This run uses the IHP SG13G2 PDK with a modified .lib file. The gates' delay, capacitance and power values were changed, so the results differ from those of the original IHP SG13G2. The other PDK files (.lef, .gds, wire RC) are unchanged.

[config.mk]
export PLATFORM = ihp-sg13g2
export DESIGN_NAME = native_to_axi4_master_flat
export DESIGN_NICKNAME = d
export VERILOG_FILES = /design/src/rtl/native_axi_pkg.sv /design/src/rtl/axi4_if.sv /design/src/rtl/n2a_wdf_fifo.sv /design/src/rtl/native_to_axi4_master.sv /design/src/flat_wrapper.sv
export SDC_FILE = /design/constraint.sdc
export NUM_CORES = 2
export LEC_CHECK = 0
export BUFFER_PORTS_ARGS = -buffer_cell sg13g2_buf_2
export CORE_MARGIN = 20
export CORE_UTILIZATION = 40
export DETAILED_ROUTE_END_ITERATION = 10
export GPL_ROUTABILITY_DRIVEN = 0
export LIB_FILES = /design/modified/sg13g2_stdcell_typ_1p20V_25C.lib
export MAX_ROUTING_LAYER = Metal4
export SLEW_MARGIN = 25
export SYNTH_ARGS = -nofsm -noshare
export SYNTH_HDL_FRONTEND = slang
export SYNTH_SLANG_ARGS = --single-unit
[constraint.sdc]
create_clock -name clock -period 47 [get_ports clock]
set_clock_uncertainty 0.2 [all_clocks]
set_input_delay 7.05 -clock clock [delete_from_list [all_inputs] [get_ports clock]]
set_output_delay 7.05 -clock clock [all_outputs]
set_load 0.05 [all_outputs]
[src/rtl/native_axi_pkg.sv]
// Shared command codes, FSM state type and AXI constants for the native-to-AXI4 bridge.
package native_axi_pkg;

  localparam logic [2:0] APP_CMD_WR = 3'b000;
  localparam logic [2:0] APP_CMD_RD = 3'b001;

  localparam logic [1:0] BURST_INCR = 2'b01;
  localparam logic [1:0] RESP_OKAY  = 2'b00;

  typedef enum logic [2:0] {
    IDLE,
    WR_AW,
    WR_B,
    RD_AR,
    RD_R
  } n2a_state_e;

endpackage

[src/rtl/axi4_if.sv]
// AXI4 bundle with master/slave views; axi_aclk is sourced by the master side.
interface axi4_if #(
  parameter int ADDR_WIDTH = 32,
  parameter int DATA_WIDTH = 256,
  parameter int ID_WIDTH   = 4
);
  logic                      axi_aclk;

  logic [ID_WIDTH-1:0]       axi_awid;
  logic [ADDR_WIDTH-1:0]     axi_awaddr;
  logic [7:0]                axi_awlen;
  logic [2:0]                axi_awsize;
  logic [1:0]                axi_awburst;
  logic                      axi_awvalid;
  logic                      axi_awready;

  logic [DATA_WIDTH-1:0]     axi_wdata;
  logic [DATA_WIDTH/8-1:0]   axi_wstrb;
  logic                      axi_wlast;
  logic                      axi_wvalid;
  logic                      axi_wready;

  logic [ID_WIDTH-1:0]       axi_bid;
  logic [1:0]                axi_bresp;
  logic                      axi_bvalid;
  logic                      axi_bready;

  logic [ID_WIDTH-1:0]       axi_arid;
  logic [ADDR_WIDTH-1:0]     axi_araddr;
  logic [7:0]                axi_arlen;
  logic [2:0]                axi_arsize;
  logic [1:0]                axi_arburst;
  logic                      axi_arvalid;
  logic                      axi_arready;

  logic [ID_WIDTH-1:0]       axi_rid;
  logic [DATA_WIDTH-1:0]     axi_rdata;
  logic [1:0]                axi_rresp;
  logic                      axi_rlast;
  logic                      axi_rvalid;
  logic                      axi_rready;

  modport master (
    output axi_aclk,
    output axi_awid, axi_awaddr, axi_awlen, axi_awsize, axi_awburst, axi_awvalid,
    input  axi_awready,
    output axi_wdata, axi_wstrb, axi_wlast, axi_wvalid,
    input  axi_wready,
    input  axi_bid, axi_bresp, axi_bvalid,
    output axi_bready,
    output axi_arid, axi_araddr, axi_arlen, axi_arsize, axi_arburst, axi_arvalid,
    input  axi_arready,
    input  axi_rid, axi_rdata, axi_rresp, axi_rlast, axi_rvalid,
    output axi_rready
  );

  modport slave (
    input  axi_aclk,
    input  axi_awid, axi_awaddr, axi_awlen, axi_awsize, axi_awburst, axi_awvalid,
    output axi_awready,
    input  axi_wdata, axi_wstrb, axi_wlast, axi_wvalid,
    output axi_wready,
    output axi_bid, axi_bresp, axi_bvalid,
    input  axi_bready,
    input  axi_arid, axi_araddr, axi_arlen, axi_arsize, axi_arburst, axi_arvalid,
    output axi_arready,
    output axi_rid, axi_rdata, axi_rresp, axi_rlast, axi_rvalid,
    input  axi_rready
  );
endinterface

[src/rtl/n2a_wdf_fifo.sv]
// Write-data FIFO: holds {mask, data} beats until the matching write command drains them.
module n2a_wdf_fifo #(
  parameter int WIDTH = 288,
  parameter int DEPTH = 4
) (
  input  logic             clk,
  input  logic             rst,
  input  logic             push_i,
  input  logic             pop_i,
  input  logic [WIDTH-1:0] din_i,
  output logic [WIDTH-1:0] dout_o,
  output logic             full_o,
  output logic             empty_o
);
  localparam int PW = $clog2(DEPTH);

  logic [PW:0]      wptr_q, rptr_q;
  logic [WIDTH-1:0] mem_q [DEPTH];
  logic             push_ok, pop_ok;

  assign full_o  = (wptr_q[PW] != rptr_q[PW]) && (wptr_q[PW-1:0] == rptr_q[PW-1:0]);
  assign empty_o = (wptr_q == rptr_q);
  assign push_ok = push_i && !full_o;
  assign pop_ok  = pop_i && !empty_o;
  assign dout_o  = mem_q[rptr_q[PW-1:0]];

  // Pointer update; the extra MSB distinguishes full from empty.
  always_ff @(posedge clk or posedge rst) begin
    if (rst) begin
      wptr_q <= '0;
      rptr_q <= '0;
    end else begin
      if (push_ok) wptr_q <= wptr_q + (PW+1)'(1);
      if (pop_ok)  rptr_q <= rptr_q + (PW+1)'(1);
    end
  end

  // Storage write; contents need no reset since empty gates every read.
  always_ff @(posedge clk) begin
    if (push_ok) mem_q[wptr_q[PW-1:0]] <= din_i;
  end
endmodule

[src/rtl/native_to_axi4_master.sv]
// Native DDR app-interface to single-beat AXI4 master, one command in flight.
module native_to_axi4_master
  import native_axi_pkg::*;
#(
  parameter int ADDR_WIDTH     = 27,
  parameter int DATA_WIDTH     = 256,
  parameter int AXI_ADDR_WIDTH = 32,
  parameter int ADDR_SHIFT     = 0,
  parameter int ID_VALUE       = 0,
  parameter int WDF_DEPTH      = 4,
  parameter int ID_WIDTH       = 4
) (
  input  logic                    clock,
  input  logic                    rst,
  input  logic [ADDR_WIDTH-1:0]   app_addr,
  input  logic [2:0]              app_cmd,
  input  logic                    app_en,
  output logic                    app_rdy,
  input  logic [DATA_WIDTH-1:0]   app_wdf_data,
  input  logic [DATA_WIDTH/8-1:0] app_wdf_mask,
  input  logic                    app_wdf_wren,
  input  logic                    app_wdf_end,
  output logic                    app_wdf_rdy,
  output logic [DATA_WIDTH-1:0]   app_rd_data,
  output logic                    app_rd_data_valid,
  output logic                    app_rd_data_end,
  output logic                    init_calib_complete,
  output logic                    resp_err,
  axi4_if.master                  axi_inf
);
  localparam int         STRB_WIDTH = DATA_WIDTH / 8;
  localparam logic [2:0] AXSIZE     = 3'($clog2(STRB_WIDTH));

  n2a_state_e                state_q, state_d;
  logic [AXI_ADDR_WIDTH-1:0] addr_q, addr_d;
  logic                      awvalid_q, awvalid_d;
  logic                      wvalid_q, wvalid_d;
  logic                      arvalid_q, arvalid_d;
  logic                      bready_q, bready_d;
  logic                      rready_q, rready_d;
  logic [DATA_WIDTH-1:0]     wdata_q, wdata_d;
  logic [STRB_WIDTH-1:0]     wstrb_q, wstrb_d;
  logic [DATA_WIDTH-1:0]     rdata_q, rdata_d;
  logic                      rd_valid_q, rd_valid_d;
  logic                      calib_q;
  logic                      err_q, err_d;

  logic                      wdf_push, wdf_pop, wdf_full, wdf_empty;
  logic [DATA_WIDTH-1:0]     wdf_data;
  logic [STRB_WIDTH-1:0]     wdf_mask;
  logic                      cmd_accept;
  logic                      unused_inputs;

  n2a_wdf_fifo #(
    .WIDTH (DATA_WIDTH + STRB_WIDTH),
    .DEPTH (WDF_DEPTH)
  ) u_wdf (
    .clk     (clock),
    .rst     (rst),
    .push_i  (wdf_push),
    .pop_i   (wdf_pop),
    .din_i   ({app_wdf_mask, app_wdf_data}),
    .dout_o  ({wdf_mask, wdf_data}),
    .full_o  (wdf_full),
    .empty_o (wdf_empty)
  );

  assign app_wdf_rdy = calib_q && !wdf_full;
  assign wdf_push    = app_wdf_wren && app_wdf_rdy;
  assign app_rdy     = (state_q == IDLE) && calib_q && ((app_cmd != APP_CMD_WR) || !wdf_empty);
  assign cmd_accept  = app_en && app_rdy;

  assign app_rd_data         = rdata_q;
  assign app_rd_data_valid   = rd_valid_q;
  assign app_rd_data_end     = rd_valid_q;
  assign init_calib_complete = calib_q;
  assign resp_err            = err_q;

  assign axi_inf.axi_aclk    = clock;
  assign axi_inf.axi_awid    = ID_WIDTH'(ID_VALUE);
  assign axi_inf.axi_awaddr  = addr_q;
  assign axi_inf.axi_awlen   = '0;
  assign axi_inf.axi_awsize  = AXSIZE;
  assign axi_inf.axi_awburst = BURST_INCR;
  assign axi_inf.axi_awvalid = awvalid_q;
  assign axi_inf.axi_wdata   = wdata_q;
  assign axi_inf.axi_wstrb   = wstrb_q;
  assign axi_inf.axi_wlast   = wvalid_q;
  assign axi_inf.axi_wvalid  = wvalid_q;
  assign axi_inf.axi_bready  = bready_q;
  assign axi_inf.axi_arid    = ID_WIDTH'(ID_VALUE);
  assign axi_inf.axi_araddr  = addr_q;
  assign axi_inf.axi_arlen   = '0;
  assign axi_inf.axi_arsize  = AXSIZE;
  assign axi_inf.axi_arburst = BURST_INCR;
  assign axi_inf.axi_arvalid = arvalid_q;
  assign axi_inf.axi_rready  = rready_q;

  assign unused_inputs = ^{app_wdf_end, axi_inf.axi_bid, axi_inf.axi_rid, axi_inf.axi_rlast};

  // State and registered AXI/app outputs; reset abandons any transaction in flight.
  always_ff @(posedge clock or posedge rst) begin
    if (rst) begin
      state_q    <= IDLE;
      addr_q     <= '0;
      awvalid_q  <= 1'b0;
      wvalid_q   <= 1'b0;
      arvalid_q  <= 1'b0;
      bready_q   <= 1'b0;
      rready_q   <= 1'b0;
      wdata_q    <= '0;
      wstrb_q    <= '0;
      rdata_q    <= '0;
      rd_valid_q <= 1'b0;
      calib_q    <= 1'b0;
      err_q      <= 1'b0;
    end else begin
      state_q    <= state_d;
      addr_q     <= addr_d;
      awvalid_q  <= awvalid_d;
      wvalid_q   <= wvalid_d;
      arvalid_q  <= arvalid_d;
      bready_q   <= bready_d;
      rready_q   <= rready_d;
      wdata_q    <= wdata_d;
      wstrb_q    <= wstrb_d;
      rdata_q    <= rdata_d;
      rd_valid_q <= rd_valid_d;
      calib_q    <= 1'b1;
      err_q      <= err_d;
    end
  end

  // Next-state and handshake logic; AW and W valids retire independently.
  always_comb begin
    state_d    = state_q;
    addr_d     = addr_q;
    awvalid_d  = awvalid_q;
    wvalid_d   = wvalid_q;
    arvalid_d  = arvalid_q;
    bready_d   = bready_q;
    rready_d   = rready_q;
    wdata_d    = wdata_q;
    wstrb_d    = wstrb_q;
    rdata_d    = rdata_q;
    rd_valid_d = 1'b0;
    err_d      = err_q;
    wdf_pop    = 1'b0;

    case (state_q)
      IDLE: begin
        if (cmd_accept) begin
          addr_d = AXI_ADDR_WIDTH'(app_addr) << ADDR_SHIFT;
          if (app_cmd == APP_CMD_WR) begin
            state_d   = WR_AW;
            awvalid_d = 1'b1;
            wvalid_d  = 1'b1;
            wdata_d   = wdf_data;
            wstrb_d   = ~wdf_mask;
          end else if (app_cmd == APP_CMD_RD) begin
            state_d   = RD_AR;
            arvalid_d = 1'b1;
          end
        end
      end
      WR_AW: begin
        if (awvalid_q && axi_inf.axi_awready) awvalid_d = 1'b0;
        if (wvalid_q && axi_inf.axi_wready) begin
          wvalid_d = 1'b0;
          wdf_pop  = 1'b1;
        end
        if (!awvalid_d && !wvalid_d) begin
          state_d  = WR_B;
          bready_d = 1'b1;
        end
      end
      WR_B: begin
        if (axi_inf.axi_bvalid) begin
          state_d  = IDLE;
          bready_d = 1'b0;
          if (axi_inf.axi_bresp != RESP_OKAY) err_d = 1'b1;
        end
      end
      RD_AR: begin
        if (axi_inf.axi_arready) begin
          state_d   = RD_R;
          arvalid_d = 1'b0;
          rready_d  = 1'b1;
        end
      end
      RD_R: begin
        if (axi_inf.axi_rvalid) begin
          state_d    = IDLE;
          rready_d   = 1'b0;
          rdata_d    = axi_inf.axi_rdata;
          rd_valid_d = 1'b1;
          if (axi_inf.axi_rresp != RESP_OKAY) err_d = 1'b1;
        end
      end
      default: state_d = IDLE;
    endcase
  end
endmodule

[src/flat_wrapper.sv]
// flat-port wrapper written by rule: the top's interface ports become plain ports
module native_to_axi4_master_flat import native_axi_pkg::*;
#(
  parameter int ADDR_WIDTH     = 27,
  parameter int DATA_WIDTH     = 256,
  parameter int AXI_ADDR_WIDTH = 32,
  parameter int ADDR_SHIFT     = 0,
  parameter int ID_VALUE       = 0,
  parameter int WDF_DEPTH      = 4,
  parameter int ID_WIDTH       = 4
)
  (clock, rst, app_addr, app_cmd, app_en, app_rdy, app_wdf_data, app_wdf_mask, app_wdf_wren, app_wdf_end, app_wdf_rdy, app_rd_data, app_rd_data_valid, app_rd_data_end, init_calib_complete, resp_err, axi_inf_axi_aclk, axi_inf_axi_awid, axi_inf_axi_awaddr, axi_inf_axi_awlen, axi_inf_axi_awsize, axi_inf_axi_awburst, axi_inf_axi_awvalid, axi_inf_axi_awready, axi_inf_axi_wdata, axi_inf_axi_wstrb, axi_inf_axi_wlast, axi_inf_axi_wvalid, axi_inf_axi_wready, axi_inf_axi_bid, axi_inf_axi_bresp, axi_inf_axi_bvalid, axi_inf_axi_bready, axi_inf_axi_arid, axi_inf_axi_araddr, axi_inf_axi_arlen, axi_inf_axi_arsize, axi_inf_axi_arburst, axi_inf_axi_arvalid, axi_inf_axi_arready, axi_inf_axi_rid, axi_inf_axi_rdata, axi_inf_axi_rresp, axi_inf_axi_rlast, axi_inf_axi_rvalid, axi_inf_axi_rready);
  axi4_if #(.ADDR_WIDTH(ADDR_WIDTH), .DATA_WIDTH(DATA_WIDTH), .ID_WIDTH(ID_WIDTH)) axi_inf_i ();
  input  logic clock;
  input  logic rst;
  input  logic [ADDR_WIDTH-1:0] app_addr;
  input  logic [2:0] app_cmd;
  input  logic app_en;
  output logic app_rdy;
  input  logic [DATA_WIDTH-1:0] app_wdf_data;
  input  logic [DATA_WIDTH/8-1:0] app_wdf_mask;
  input  logic app_wdf_wren;
  input  logic app_wdf_end;
  output logic app_wdf_rdy;
  output logic [DATA_WIDTH-1:0] app_rd_data;
  output logic app_rd_data_valid;
  output logic app_rd_data_end;
  output logic init_calib_complete;
  output logic resp_err;
  output wire logic [$bits(axi_inf_i.axi_aclk)-1:0] axi_inf_axi_aclk;
  output wire logic [$bits(axi_inf_i.axi_awid)-1:0] axi_inf_axi_awid;
  output wire logic [$bits(axi_inf_i.axi_awaddr)-1:0] axi_inf_axi_awaddr;
  output wire logic [$bits(axi_inf_i.axi_awlen)-1:0] axi_inf_axi_awlen;
  output wire logic [$bits(axi_inf_i.axi_awsize)-1:0] axi_inf_axi_awsize;
  output wire logic [$bits(axi_inf_i.axi_awburst)-1:0] axi_inf_axi_awburst;
  output wire logic [$bits(axi_inf_i.axi_awvalid)-1:0] axi_inf_axi_awvalid;
  input wire logic [$bits(axi_inf_i.axi_awready)-1:0] axi_inf_axi_awready;
  output wire logic [$bits(axi_inf_i.axi_wdata)-1:0] axi_inf_axi_wdata;
  output wire logic [$bits(axi_inf_i.axi_wstrb)-1:0] axi_inf_axi_wstrb;
  output wire logic [$bits(axi_inf_i.axi_wlast)-1:0] axi_inf_axi_wlast;
  output wire logic [$bits(axi_inf_i.axi_wvalid)-1:0] axi_inf_axi_wvalid;
  input wire logic [$bits(axi_inf_i.axi_wready)-1:0] axi_inf_axi_wready;
  input wire logic [$bits(axi_inf_i.axi_bid)-1:0] axi_inf_axi_bid;
  input wire logic [$bits(axi_inf_i.axi_bresp)-1:0] axi_inf_axi_bresp;
  input wire logic [$bits(axi_inf_i.axi_bvalid)-1:0] axi_inf_axi_bvalid;
  output wire logic [$bits(axi_inf_i.axi_bready)-1:0] axi_inf_axi_bready;
  output wire logic [$bits(axi_inf_i.axi_arid)-1:0] axi_inf_axi_arid;
  output wire logic [$bits(axi_inf_i.axi_araddr)-1:0] axi_inf_axi_araddr;
  output wire logic [$bits(axi_inf_i.axi_arlen)-1:0] axi_inf_axi_arlen;
  output wire logic [$bits(axi_inf_i.axi_arsize)-1:0] axi_inf_axi_arsize;
  output wire logic [$bits(axi_inf_i.axi_arburst)-1:0] axi_inf_axi_arburst;
  output wire logic [$bits(axi_inf_i.axi_arvalid)-1:0] axi_inf_axi_arvalid;
  input wire logic [$bits(axi_inf_i.axi_arready)-1:0] axi_inf_axi_arready;
  input wire logic [$bits(axi_inf_i.axi_rid)-1:0] axi_inf_axi_rid;
  input wire logic [$bits(axi_inf_i.axi_rdata)-1:0] axi_inf_axi_rdata;
  input wire logic [$bits(axi_inf_i.axi_rresp)-1:0] axi_inf_axi_rresp;
  input wire logic [$bits(axi_inf_i.axi_rlast)-1:0] axi_inf_axi_rlast;
  input wire logic [$bits(axi_inf_i.axi_rvalid)-1:0] axi_inf_axi_rvalid;
  output wire logic [$bits(axi_inf_i.axi_rready)-1:0] axi_inf_axi_rready;
  assign axi_inf_axi_aclk = axi_inf_i.axi_aclk;
  assign axi_inf_axi_awid = axi_inf_i.axi_awid;
  assign axi_inf_axi_awaddr = axi_inf_i.axi_awaddr;
  assign axi_inf_axi_awlen = axi_inf_i.axi_awlen;
  assign axi_inf_axi_awsize = axi_inf_i.axi_awsize;
  assign axi_inf_axi_awburst = axi_inf_i.axi_awburst;
  assign axi_inf_axi_awvalid = axi_inf_i.axi_awvalid;
  assign axi_inf_i.axi_awready = axi_inf_axi_awready;
  assign axi_inf_axi_wdata = axi_inf_i.axi_wdata;
  assign axi_inf_axi_wstrb = axi_inf_i.axi_wstrb;
  assign axi_inf_axi_wlast = axi_inf_i.axi_wlast;
  assign axi_inf_axi_wvalid = axi_inf_i.axi_wvalid;
  assign axi_inf_i.axi_wready = axi_inf_axi_wready;
  assign axi_inf_i.axi_bid = axi_inf_axi_bid;
  assign axi_inf_i.axi_bresp = axi_inf_axi_bresp;
  assign axi_inf_i.axi_bvalid = axi_inf_axi_bvalid;
  assign axi_inf_axi_bready = axi_inf_i.axi_bready;
  assign axi_inf_axi_arid = axi_inf_i.axi_arid;
  assign axi_inf_axi_araddr = axi_inf_i.axi_araddr;
  assign axi_inf_axi_arlen = axi_inf_i.axi_arlen;
  assign axi_inf_axi_arsize = axi_inf_i.axi_arsize;
  assign axi_inf_axi_arburst = axi_inf_i.axi_arburst;
  assign axi_inf_axi_arvalid = axi_inf_i.axi_arvalid;
  assign axi_inf_i.axi_arready = axi_inf_axi_arready;
  assign axi_inf_i.axi_rid = axi_inf_axi_rid;
  assign axi_inf_i.axi_rdata = axi_inf_axi_rdata;
  assign axi_inf_i.axi_rresp = axi_inf_axi_rresp;
  assign axi_inf_i.axi_rlast = axi_inf_axi_rlast;
  assign axi_inf_i.axi_rvalid = axi_inf_axi_rvalid;
  assign axi_inf_axi_rready = axi_inf_i.axi_rready;
  native_to_axi4_master #(.ADDR_WIDTH(ADDR_WIDTH), .DATA_WIDTH(DATA_WIDTH), .AXI_ADDR_WIDTH(AXI_ADDR_WIDTH), .ADDR_SHIFT(ADDR_SHIFT), .ID_VALUE(ID_VALUE), .WDF_DEPTH(WDF_DEPTH), .ID_WIDTH(ID_WIDTH)) u_core (.clock(clock), .rst(rst), .app_addr(app_addr), .app_cmd(app_cmd), .app_en(app_en), .app_rdy(app_rdy), .app_wdf_data(app_wdf_data), .app_wdf_mask(app_wdf_mask), .app_wdf_wren(app_wdf_wren), .app_wdf_end(app_wdf_end), .app_wdf_rdy(app_wdf_rdy), .app_rd_data(app_rd_data), .app_rd_data_valid(app_rd_data_valid), .app_rd_data_end(app_rd_data_end), .init_calib_complete(init_calib_complete), .resp_err(resp_err), .axi_inf(axi_inf_i));
endmodule
[ihp-sg13g2_excerpts/config.mk]
# Excerpt of ihp-sg13g2/config.mk
# A value set with ?= is a default, which the design's own settings replace.
export DONT_USE_CELLS += \
sg13g2_lgcp_1 \
sg13g2_sighold \
sg13g2_slgcp_1 \
sg13g2_dfrbp_2
export CORE_MARGIN ?= 17.5
export PLACE_DENSITY ?= 0.65
export MIN_ROUTING_LAYER    ?= Metal2
export MAX_ROUTING_LAYER    ?= Metal5
[ihp-sg13g2_excerpts/tech.lef]
# Excerpt of ihp-sg13g2/lef/sg13g2_tech.lef
LAYER Metal2
  TYPE ROUTING ;
  DIRECTION VERTICAL ;
  PITCH 0.48 ;
  WIDTH 0.20 ;
END Metal2
LAYER Metal3
  TYPE ROUTING ;
  DIRECTION HORIZONTAL ;
  PITCH 0.42 ;
  WIDTH 0.20 ;
END Metal3
LAYER Metal4
  TYPE ROUTING ;
  DIRECTION VERTICAL ;
  PITCH 0.48 ;
  WIDTH 0.20 ;
END Metal4
LAYER Metal5
  TYPE ROUTING ;
  DIRECTION HORIZONTAL ;
  PITCH 0.42 ;
  WIDTH 0.20 ;
END Metal5
# Excerpt of ihp-sg13g2/lef/sg13g2_stdcell.lef
SITE CoreSite
  CLASS CORE ;
  SIZE 0.48 BY 3.78 ;
END CoreSite
[ihp-sg13g2_excerpts/setRC.tcl]
# Excerpt of ihp-sg13g2/setRC.tcl
# kohm/um and pF/um, for estimates until the routed wires are extracted.
set_layer_rc -layer Metal2 -resistance 2.53519E-03 -capacitance 1.69121E-04
set_layer_rc -layer Metal3 -resistance 1.54329E-03 -capacitance 1.82832E-04
set_layer_rc -layer Metal4 -resistance 6.31424E-04 -capacitance 1.66454E-04
set_layer_rc -layer Metal5 -resistance 6.84051E-04 -capacitance 8.57431E-05
set_wire_rc -signal -resistance 2.07259E-03 -capacitance 1.73072E-04
set_wire_rc -clock -resistance 2.48603E-03 -capacitance 1.44812E-04
[ihp-sg13g2_excerpts/modified/cells.lib]
/* modified .lib: these are not the original PDK's values */
/* Excerpt of the modified library that the flow read. It holds, for a selection of cell families,
   the type with the most total area after synthesis. The tables are samples, cut to their first
   index points. Everything else is left out. */
/* /design/modified/sg13g2_stdcell_typ_1p20V_25C.lib (modified) */
library (sg13g2_stdcell_typ_1p20V_25C) {
  delay_model : table_lookup;
  capacitive_load_unit (1,pf);
  leakage_power_unit : "1pW";
  time_unit : "1ns";
  voltage_unit : "1V";
  nom_voltage : 1.2;
  power_lut_template (POWER_7x7ds1) {
    variable_1 : input_transition_time;
    variable_2 : total_output_net_capacitance;
  }
  lu_table_template (TIMING_DELAY_7x7ds1) {
    variable_1 : input_net_transition;
    variable_2 : total_output_net_capacitance;
  }
  power_lut_template (passive_POWER_7x1ds1) {
    variable_1 : input_transition_time;
  }
  cell (sg13g2_a22oi_1) {
    area : 10.8486;
    cell_leakage_power : 149.974;
    pin (Y) {
      direction : "output";
      function : "!((A1*A2)+(B1*B2))";
      timing () {
        related_pin : "A1";
        timing_sense : negative_unate;
        timing_type : combinational;
        cell_rise (TIMING_DELAY_7x7ds1) {
          index_1 ("0.0186, 0.0966, 0.174");
          index_2 ("0.001, 0.0234");
          values ( \
            "0.0821945, 0.282036", \
            "0.124683, 0.332661", \
            "0.149949, 0.3748" \
          );
        }
      }
    }
    pin (A1) {
      direction : "input";
      capacitance : 0.00363122;
    }
    pin (A2) {
      direction : "input";
      capacitance : 0.00362196;
    }
    pin (B1) {
      direction : "input";
      capacitance : 0.00355431;
    }
    pin (B2) {
      direction : "input";
      capacitance : 0.00352801;
    }
  }
  cell (sg13g2_and2_1) {
    area : 9.072;
    cell_leakage_power : 217.424;
    pin (X) {
      direction : "output";
      function : "(A*B)";
      timing () {
        related_pin : "A";
        timing_sense : positive_unate;
        timing_type : combinational;
        cell_rise (TIMING_DELAY_7x7ds1) {
          index_1 ("0.0186, 0.0966");
          index_2 ("0.001, 0.0234, 0.039");
          values ( \
            "0.0828719, 0.168853, 0.223481", \
            "0.123109, 0.210306, 0.26484" \
          );
        }
      }
    }
    pin (A) {
      direction : "input";
      capacitance : 0.00259341;
    }
    pin (B) {
      direction : "input";
      capacitance : 0.00258684;
    }
  }
  cell (sg13g2_buf_16) {
    area : 45.36;
    cell_leakage_power : 1856.42;
    pin (X) {
      direction : "output";
      function : "A";
      timing () {
        related_pin : "A";
        timing_sense : positive_unate;
        timing_type : combinational;
        cell_rise (TIMING_DELAY_7x7ds1) {
          index_1 ("0.0186, 0.0966, 0.174");
          index_2 ("0.001, 0.3744, 0.624");
          values ( \
            "0.0548502, 0.127343, 0.170523", \
            "0.0917378, 0.1654, 0.208489", \
            "0.115665, 0.191304, 0.234201" \
          );
        }
      }
      internal_power () {
        related_pin : "A";
        rise_power (POWER_7x7ds1) {
          index_1 ("0.0186, 0.0966");
          index_2 ("0.001, 0.3744");
          values ( \
            "0.111336, 0.123899", \
            "0.109585, 0.118305" \
          );
        }
      }
    }
    pin (A) {
      direction : "input";
      capacitance : 0.0196074;
    }
  }
  cell (sg13g2_dfrbpq_1) {
    area : 48.9888;
    cell_leakage_power : 709.617;
    pin (Q) {
      direction : "output";
      function : "IQ";
      timing () {
        related_pin : "CLK";
        timing_sense : non_unate;
        timing_type : rising_edge;
        cell_rise (TIMING_DELAY_7x7ds1) {
          index_1 ("0.0186, 0.0966");
          index_2 ("0.001, 0.0234, 0.039");
          values ( \
            "0.173506, 0.245927, 0.294008", \
            "0.21521, 0.288269, 0.336479" \
          );
        }
      }
    }
    pin (CLK) {
      direction : "input";
      capacitance : 0.00304665;
      internal_power () {
        rise_power (passive_POWER_7x1ds1) {
          index_1 ("0.0186, 0.0966");
          values ( \
            "0.0111573, 0.0107671" \
          );
        }
      }
    }
    pin (D) {
      direction : "input";
      capacitance : 0.00156158;
    }
    pin (RESET_B) {
      direction : "input";
      capacitance : 0.00559533;
    }
    ff (IQ,IQN) {
      clear : "RESET_B'";
      clocked_on : "CLK";
      next_state : "D";
    }
  }
  cell (sg13g2_inv_1) {
    area : 5.4432;
    cell_leakage_power : 98.915;
    pin (Y) {
      direction : "output";
      function : "!(A)";
      timing () {
        related_pin : "A";
        timing_sense : negative_unate;
        timing_type : combinational;
        cell_rise (TIMING_DELAY_7x7ds1) {
          index_1 ("0.0186, 0.0966, 0.174");
          index_2 ("0.001, 0.0234");
          values ( \
            "0.0355769, 0.146872", \
            "0.0689118, 0.220366", \
            "0.0855646, 0.278582" \
          );
        }
      }
    }
    pin (A) {
      direction : "input";
      capacitance : 0.00260938;
    }
  }
  cell (sg13g2_mux2_1) {
    area : 18.144;
    cell_leakage_power : 369.509;
    pin (X) {
      direction : "output";
      function : "(!S*A0)+(S*A1)";
      timing () {
        related_pin : "A0";
        timing_sense : positive_unate;
        timing_type : combinational;
        cell_rise (TIMING_DELAY_7x7ds1) {
          index_1 ("0.0186, 0.0966");
          index_2 ("0.001, 0.0234, 0.039");
          values ( \
            "0.125975, 0.238582, 0.309363", \
            "0.182603, 0.295741, 0.366676" \
          );
        }
      }
      internal_power () {
        related_pin : "S";
        rise_power (POWER_7x7ds1) {
          index_1 ("0.0186, 0.0966");
          index_2 ("0.001, 0.0234");
          values ( \
            "0.00762449, 0.00794419", \
            "0.00754776, 0.00785125" \
          );
        }
      }
    }
    pin (A0) {
      direction : "input";
      capacitance : 0.00241908;
    }
    pin (A1) {
      direction : "input";
      capacitance : 0.00250961;
    }
    pin (S) {
      direction : "input";
      capacitance : 0.00439377;
    }
  }
  cell (sg13g2_nand3b_1) {
    area : 12.7008;
    cell_leakage_power : 137.214;
    pin (Y) {
      direction : "output";
      function : "!(!A_N*B*C)";
      timing () {
        related_pin : "A_N";
        timing_sense : positive_unate;
        timing_type : combinational;
        cell_rise (TIMING_DELAY_7x7ds1) {
          index_1 ("0.0186, 0.0966");
          index_2 ("0.001, 0.0234, 0.039");
          values ( \
            "0.076322, 0.166105, 0.226336", \
            "0.122802, 0.213465, 0.273899" \
          );
        }
      }
    }
    pin (A_N) {
      direction : "input";
      capacitance : 0.00257817;
    }
    pin (B) {
      direction : "input";
      capacitance : 0.00344878;
    }
    pin (C) {
      direction : "input";
      capacitance : 0.00346821;
    }
  }
  cell (sg13g2_nor2_1) {
    area : 7.2576;
    cell_leakage_power : 97.8497;
    pin (Y) {
      direction : "output";
      function : "!(A+B)";
      timing () {
        related_pin : "A";
        timing_sense : negative_unate;
        timing_type : combinational;
        cell_rise (TIMING_DELAY_7x7ds1) {
          index_1 ("0.0186, 0.0966, 0.174");
          index_2 ("0.001, 0.0234, 0.039");
          values ( \
            "0.0494985, 0.204042, 0.309981", \
            "0.0774205, 0.240767, 0.347063", \
            "0.0925922, 0.272811, 0.380463" \
          );
        }
      }
    }
    pin (A) {
      direction : "input";
      capacitance : 0.00374004;
    }
    pin (B) {
      direction : "input";
      capacitance : 0.00359044;
    }
  }
  cell (sg13g2_o21ai_1) {
    area : 9.072;
    cell_leakage_power : 153.234;
    pin (Y) {
      direction : "output";
      function : "!((A1+A2)*B1)";
      timing () {
        related_pin : "A1";
        timing_sense : negative_unate;
        timing_type : combinational;
        cell_rise (TIMING_DELAY_7x7ds1) {
          index_1 ("0.0186, 0.0966");
          index_2 ("0.001, 0.0234");
          values ( \
            "0.102936, 0.344386", \
            "0.146836, 0.394289" \
          );
        }
      }
    }
    pin (A1) {
      direction : "input";
      capacitance : 0.00414701;
    }
    pin (A2) {
      direction : "input";
      capacitance : 0.00410894;
    }
    pin (B1) {
      direction : "input";
      capacitance : 0.00394784;
    }
  }
  cell (sg13g2_or2_1) {
    area : 9.072;
    cell_leakage_power : 213.705;
    pin (X) {
      direction : "output";
      function : "(A+B)";
      timing () {
        related_pin : "A";
        timing_sense : positive_unate;
        timing_type : combinational;
        cell_rise (TIMING_DELAY_7x7ds1) {
          index_1 ("0.0186, 0.0966");
          index_2 ("0.001, 0.0234, 0.039");
          values ( \
            "0.0856774, 0.185958, 0.251976", \
            "0.142166, 0.243243, 0.309341" \
          );
        }
      }
    }
    pin (A) {
      direction : "input";
      capacitance : 0.00239469;
    }
    pin (B) {
      direction : "input";
      capacitance : 0.00222821;
    }
  }
  cell (sg13g2_tiehi) {
    area : 7.2576;
    cell_leakage_power : 117.874;
    pin (L_HI) {
      direction : "output";
      function : "1";
    }
  }
  cell (sg13g2_xor2_1) {
    area : 14.5152;
    cell_leakage_power : 229.173;
    pin (X) {
      direction : "output";
      function : "(A^B)";
      timing () {
        related_pin : "A";
        timing_sense : non_unate;
        timing_type : combinational;
        cell_rise (TIMING_DELAY_7x7ds1) {
          index_1 ("0.0186, 0.0966, 0.174");
          index_2 ("0.001, 0.0234");
          values ( \
            "0.10512, 0.341294", \
            "0.156338, 0.400543", \
            "0.187682, 0.450418" \
          );
        }
      }
    }
    pin (A) {
      direction : "input";
      capacitance : 0.00660706;
    }
    pin (B) {
      direction : "input";
      capacitance : 0.00590595;
    }
  }
}
(results with the modified .lib)
* Yosys cells after proc, flatten, opt, wreduce, memory -nomap -nowiden
Memory sizes are Yosys's and may differ from the RTL's.
Index checks and enable logic that the tools add are counted.
** Word-level totals
- Output and inout bits :: 645
- Memories kept :: 1
- Bits in latches :: 0
- RAM bits :: 1152
- Register bits after elaboration :: 588
- Bits of input ports :: 597
- ROM bits :: 0
- Word-level logic and storage cells :: 111
** Memory list
- u_core.u_wdf.mem_q :: depth 4, width 288, rd ports 1, clocked after memory_dff 0, wr ports 1, RTL line n2a_wdf_fifo.sv:18 : logic [WIDTH-1:0] mem_q [DEPTH];
** Cells by class
- Div/mod/pow operators :: 0
- Equal/unequal tests :: 19
- Reductions and logical operators :: 35
- $add $sub $neg :: 2
- Shift operators :: 0
- $lt $le $gt $ge :: 0
- Multipliers :: 0
- Bitwise logic cells :: 1
- Multiplexer cells :: 38
** Operators by type and width (count)
- 32-bit NOT :: 1
- 1-bit 2-to-1 mux :: 24
- 3-bit 2-to-1 mux :: 7
- 3-bit one-hot mux with 5 select lines :: 1
- 2-bit nonzero test :: 7
- 2-bit inequality test (second input constant) :: 6
- 1-bit one-hot mux with 2 select lines :: 6
- 3-bit AND reduction :: 4
- 1-bit logical AND :: 11
- 5-bit AND reduction :: 2
- 2-bit by 1-bit inequality test with 1-bit output (second input constant) :: 4
- 3-bit by 1-bit adder with 3-bit output (second input constant) :: 2
- 3-bit by 1-bit == test with 1-bit output (second input constant) :: 2
- 3-bit by 2-bit == test with 1-bit output (second input constant) :: 2
- 3-bit logical NOT :: 2
- 6-bit AND reduction :: 1
- 1-bit logical NOT :: 4
- 2-bit AND reduction :: 2
- 3-bit == test :: 1
- 3-bit == test (second input constant) :: 1
- 3-bit inequality test (second input constant) :: 1
- 3-bit nonzero test :: 1
- 2-bit == test :: 1
- 1-bit logical OR :: 1
- 1-bit inequality test :: 1

* Logic depth before layout (Yosys ltp)
- Depth after elaboration :: 8
- Gate-level depth with buffers :: 9

* Cells and area by module
Synthesis repeated with hierarchy kept, for this count alone.
** Unflattened totals
- Cell total of the unflattened synthesis :: 4218
- Area total of the unflattened synthesis :: 133182.3 um^2
** Modules (own cells, without submodules)
- n2a_wdf_fifo :: sequential area each 56729.0 um^2, area an instance 91795.9 um^2, instances 1, cells an instance 2836
- native_to_axi4_master :: sequential area each 28511.5 um^2, area an instance 41386.4 um^2, instances 1, cells an instance 1382

* Cells and area after synthesis, for the excerpt's cell types
** Instances and area
- dfrbpq_1 :: count 1740, area of all instances 85240.5 um^2
- mux2_1 :: count 1725, area of all instances 31298.4 um^2
- buf_16 :: count 59, area of all instances 2676.2 um^2
- inv_1 :: count 41, area of all instances 223.2 um^2
- xor2_1 :: count 6, area of all instances 87.1 um^2
- nand3b_1 :: count 5, area of all instances 63.5 um^2
- a22oi_1 :: count 5, area of all instances 54.2 um^2
- nor2_1 :: count 5, area of all instances 36.3 um^2
- o21ai_1 :: count 4, area of all instances 36.3 um^2
- and2_1 :: count 3, area of all instances 27.2 um^2
- or2_1 :: count 1, area of all instances 9.1 um^2
- tiehi :: count 1, area of all instances 7.3 um^2
- types not in the excerpt (23) :: count 604, area of all instances 14814.6 um^2
- all cells :: count 4199, area of all instances 134573.9 um^2

(results with the modified .lib)
==> flow_metrics.tcl <==
set metrics [dict create \
    synth.area.top_cells "dfrbpq_1 63%, mux2_1 23%, mux4_1 8.2%" \
    via_count 42800 \
    cts_buffer_depth 4 \
    finalHoldViolations 0 \
    tapCellCount 0 \
    vias_per_cell 6.11 \
    relSlewSlack_pct 57.2 \
    synth_top_area_share_pct 63.3 \
    final_core_util_pct 49.2 \
    arrival_ns 24.09 \
    fillers 17400 \
    cts_tree "built" \
    p_comb_share_pct 24.8 \
    std_cell_rows 152 \
    clk_pin_slew_ns 0.03 \
    die_w_um 620 \
    grt_antenna_before_repair 14 \
    wire_per_inst_um 44.5 \
    routed_wl_um 312000 \
    yosys_warnings 1 \
    placed_cells 6720 \
    cts_made_buffers 267 \
    criticalPathCategory "clk2out" \
    clkPwrFrac_pct 26.8 \
    area_growth_pct 21.7 \
    cp-end-kind "primary output" \
    overflow 0 \
    power_report.internal_total_uw 5080 \
    dr.pass1.iters 5 \
    cts.htree.levels 5 \
    coreArea_um2 333000 \
    setup_violations 0 \
    tns_ns 0 \
    swShare_pct 23.9 \
    power.switching_uw 1600 \
    path_cells "buf_16 > buf_16 > buf_16 > buf_16 > buf_2" \
    p_seq_share_pct 48.4 \
    max_stage_delay_ns 0.13 \
    hp-class "reg2reg" \
    synth_seq_cells 1740 \
    dp_hpwl_um 252000 \
    leakage_uw 22.9 \
    status "finished, violations left" \
    grt_pass1_vias 47400 \
    cp-start-kind "clock port" \
    drtIter0Drc 2012 \
    synthFlopType "dfrbpq_1" \
    fanout_violations 1 \
    required_ns 39.75 \
    grt_pass1_wl_um 435000 \
    maxCapViolCount 0 \
    track_usage_pct 13.9 \
    cts_setup_buffers 0 \
    nets 7586 \
    ios 1242 \
    hold_buffers 0 \
    synth.avg_cell_area_um2 32.0 \
    synthCells 4199 \
    tightestPinTransition_ns 1.07 \
    cts_resized 0 \
    clk_latency_ns 0.48 \
    failed_checks "max-fanout violations" \
    drtAntennaViolNets 0 \
    io_buffers 1197 \
    rsz0062_at_grt "no" \
    yosys.area.top_type "dfrbpq_1" \
    grt_max_degree 17 \
    synth.distinct_cells 35 \
    slew_violations 0 \
    synth_area_um2 135000 \
    initial_core_util_pct 40.4 \
    drive_gt1_share_pct 21.1 \
    dieArea_um2 384000 \
    die_h_um 620 \
    cp_common_cell "buf_16" \
    cp_max_fo 16 \
    drc 0 \
    vdd_ir_drop_max_mv 0.873 \
    cts-root-buf "buf_16" \
    slowest_stage "buf_16" \
    power.density_nw_per_um2 40.9 \
    ys_seq_area_share_pct 63.3 \
    final_cells 7004 \
]
## cells by family (layout without fill, tap and decap cells)
kind of cell,after synthesis,count (layout),share of synthesized area (%)
xor+xnor,10,10,0.108
other cells,2,1197,0.0108
compound gates,13,13,0.0969
flops,1740,1740,63.3
simple gates,45,45,0.333
mux,2013,2013,31.4
buf+inv,376,1986,4.70
## cells in the mapped netlist, drive strengths merged (5+ instances only)
master / number
a22oi: 5
xor2: 6
nor2: 7
inv: 42
buf: 334
mux2: 1725
nand2: 8
mux4: 288
dfrbpq: 1740
nand3b: 5
## routing by layer
metal	wire (µm)	up-vias	global-route usage, %
Metal1	-	21500	-
Metal2	169000	20800	24.9
Metal3	136000	479	16.0
Metal4	5760	0	0.269
Metal5	0	-	-
## power by group through the flow
stage | Sequential (µW) | Combinational (µW) | Clock [µW]
2_1_floorplan | 3560 | 872 | 1.93
3_3_place_gp | 3240 | 1670 | 2.22
3_5_place_dp | 3260 | 1670 | 2.22
4_1_cts | 3250 | 1680 | 1780
5_1_grt | 3300 | 1760 | 1840
6_report | 3250 | 1670 | 1800
## metrics by stage
stage	setup WS, ns	power, µW	hold slack (ns)	instance area, µm²
3_5_place_dp	16.14	4940	0.174	151000
5_1_grt	15.42	6900	0.196	164000
3_3_place_gp	16.14	4910	0.168	151000
2_1_floorplan	16.09	4430	0.184	143000
6_report	15.66	6710	0.185	164000
4_1_cts	15.44	6720	0.184	164000
## registers in the layout (all words and copies together), names as in the netlist
register	cells
u_core.addr_q	27
u_core.app_rd_data	256
u_core.app_rd_data_end	1
u_core.axi_inf.axi_arvalid	1
u_core.axi_inf.axi_awvalid	1
u_core.axi_inf.axi_bready	1
u_core.axi_inf.axi_rready	1
u_core.axi_inf.axi_wdata	256
u_core.axi_inf.axi_wlast	1
u_core.axi_inf.axi_wstrb	32
u_core.init_calib_complete	1
u_core.resp_err	1
u_core.state_q	3
u_core.u_wdf.mem_q	1152
u_core.u_wdf.rptr_q	3
u_core.u_wdf.wptr_q	3
## cell type report
| cell class | instances | area, µm² | area share [%] |
|---|---|---|---|
| sequential | 1740 | 85200 | 52.0 |
| multi-input combinational | 2081 | 43000 | 26.2 |
| timing repair buffer | 1669 | 14300 | 8.72 |
| clock buffer | 275 | 12400 | 7.58 |
| tie | 1187 | 8610 | 5.26 |
| inverter | 42 | 230 | 0.141 |
| antenna | 10 | 54.4 | 0.0332 |
## placed cells by master (no fill, tap or decap), types with 6 or more instances in the layout
cell / n
dfrbpq_1: 1740
mux2_1: 1725
buf_2: 1197
tiehi: 1159
buf_1: 473
mux4_1: 288
buf_16: 273
inv_1: 41
tielo: 28
antennanp: 10
nand2_1: 7
xor2_1: 6
## critical path, delay by kind of cell
kind                   cells  cell delay (ns)
buffers and inverters      5             0.55
## path summary, 6_finish.rpt
path | from | end | slack, ns | depth (start not counted)
max in group asynchronous | rst | u_core.axi_inf.axi_wstrb[7] | 37.23 | 11
min reg2reg | u_core.axi_inf.axi_arvalid | u_core.axi_inf.axi_arvalid | 0.18 | 2
max | clock | axi_inf_axi_aclk | 15.66 | 5
min | u_core.axi_inf.axi_arvalid | u_core.axi_inf.axi_arvalid | 0.18 | 2
min in group asynchronous | rst | u_core.app_rd_data[239] | 7.17 | 3
max reg2reg | u_core.u_wdf.rptr_q[1] | u_core.u_wdf.mem_q[1][214] | 42.58 | 13
Note: power is estimated with default switching activity, not from simulation.
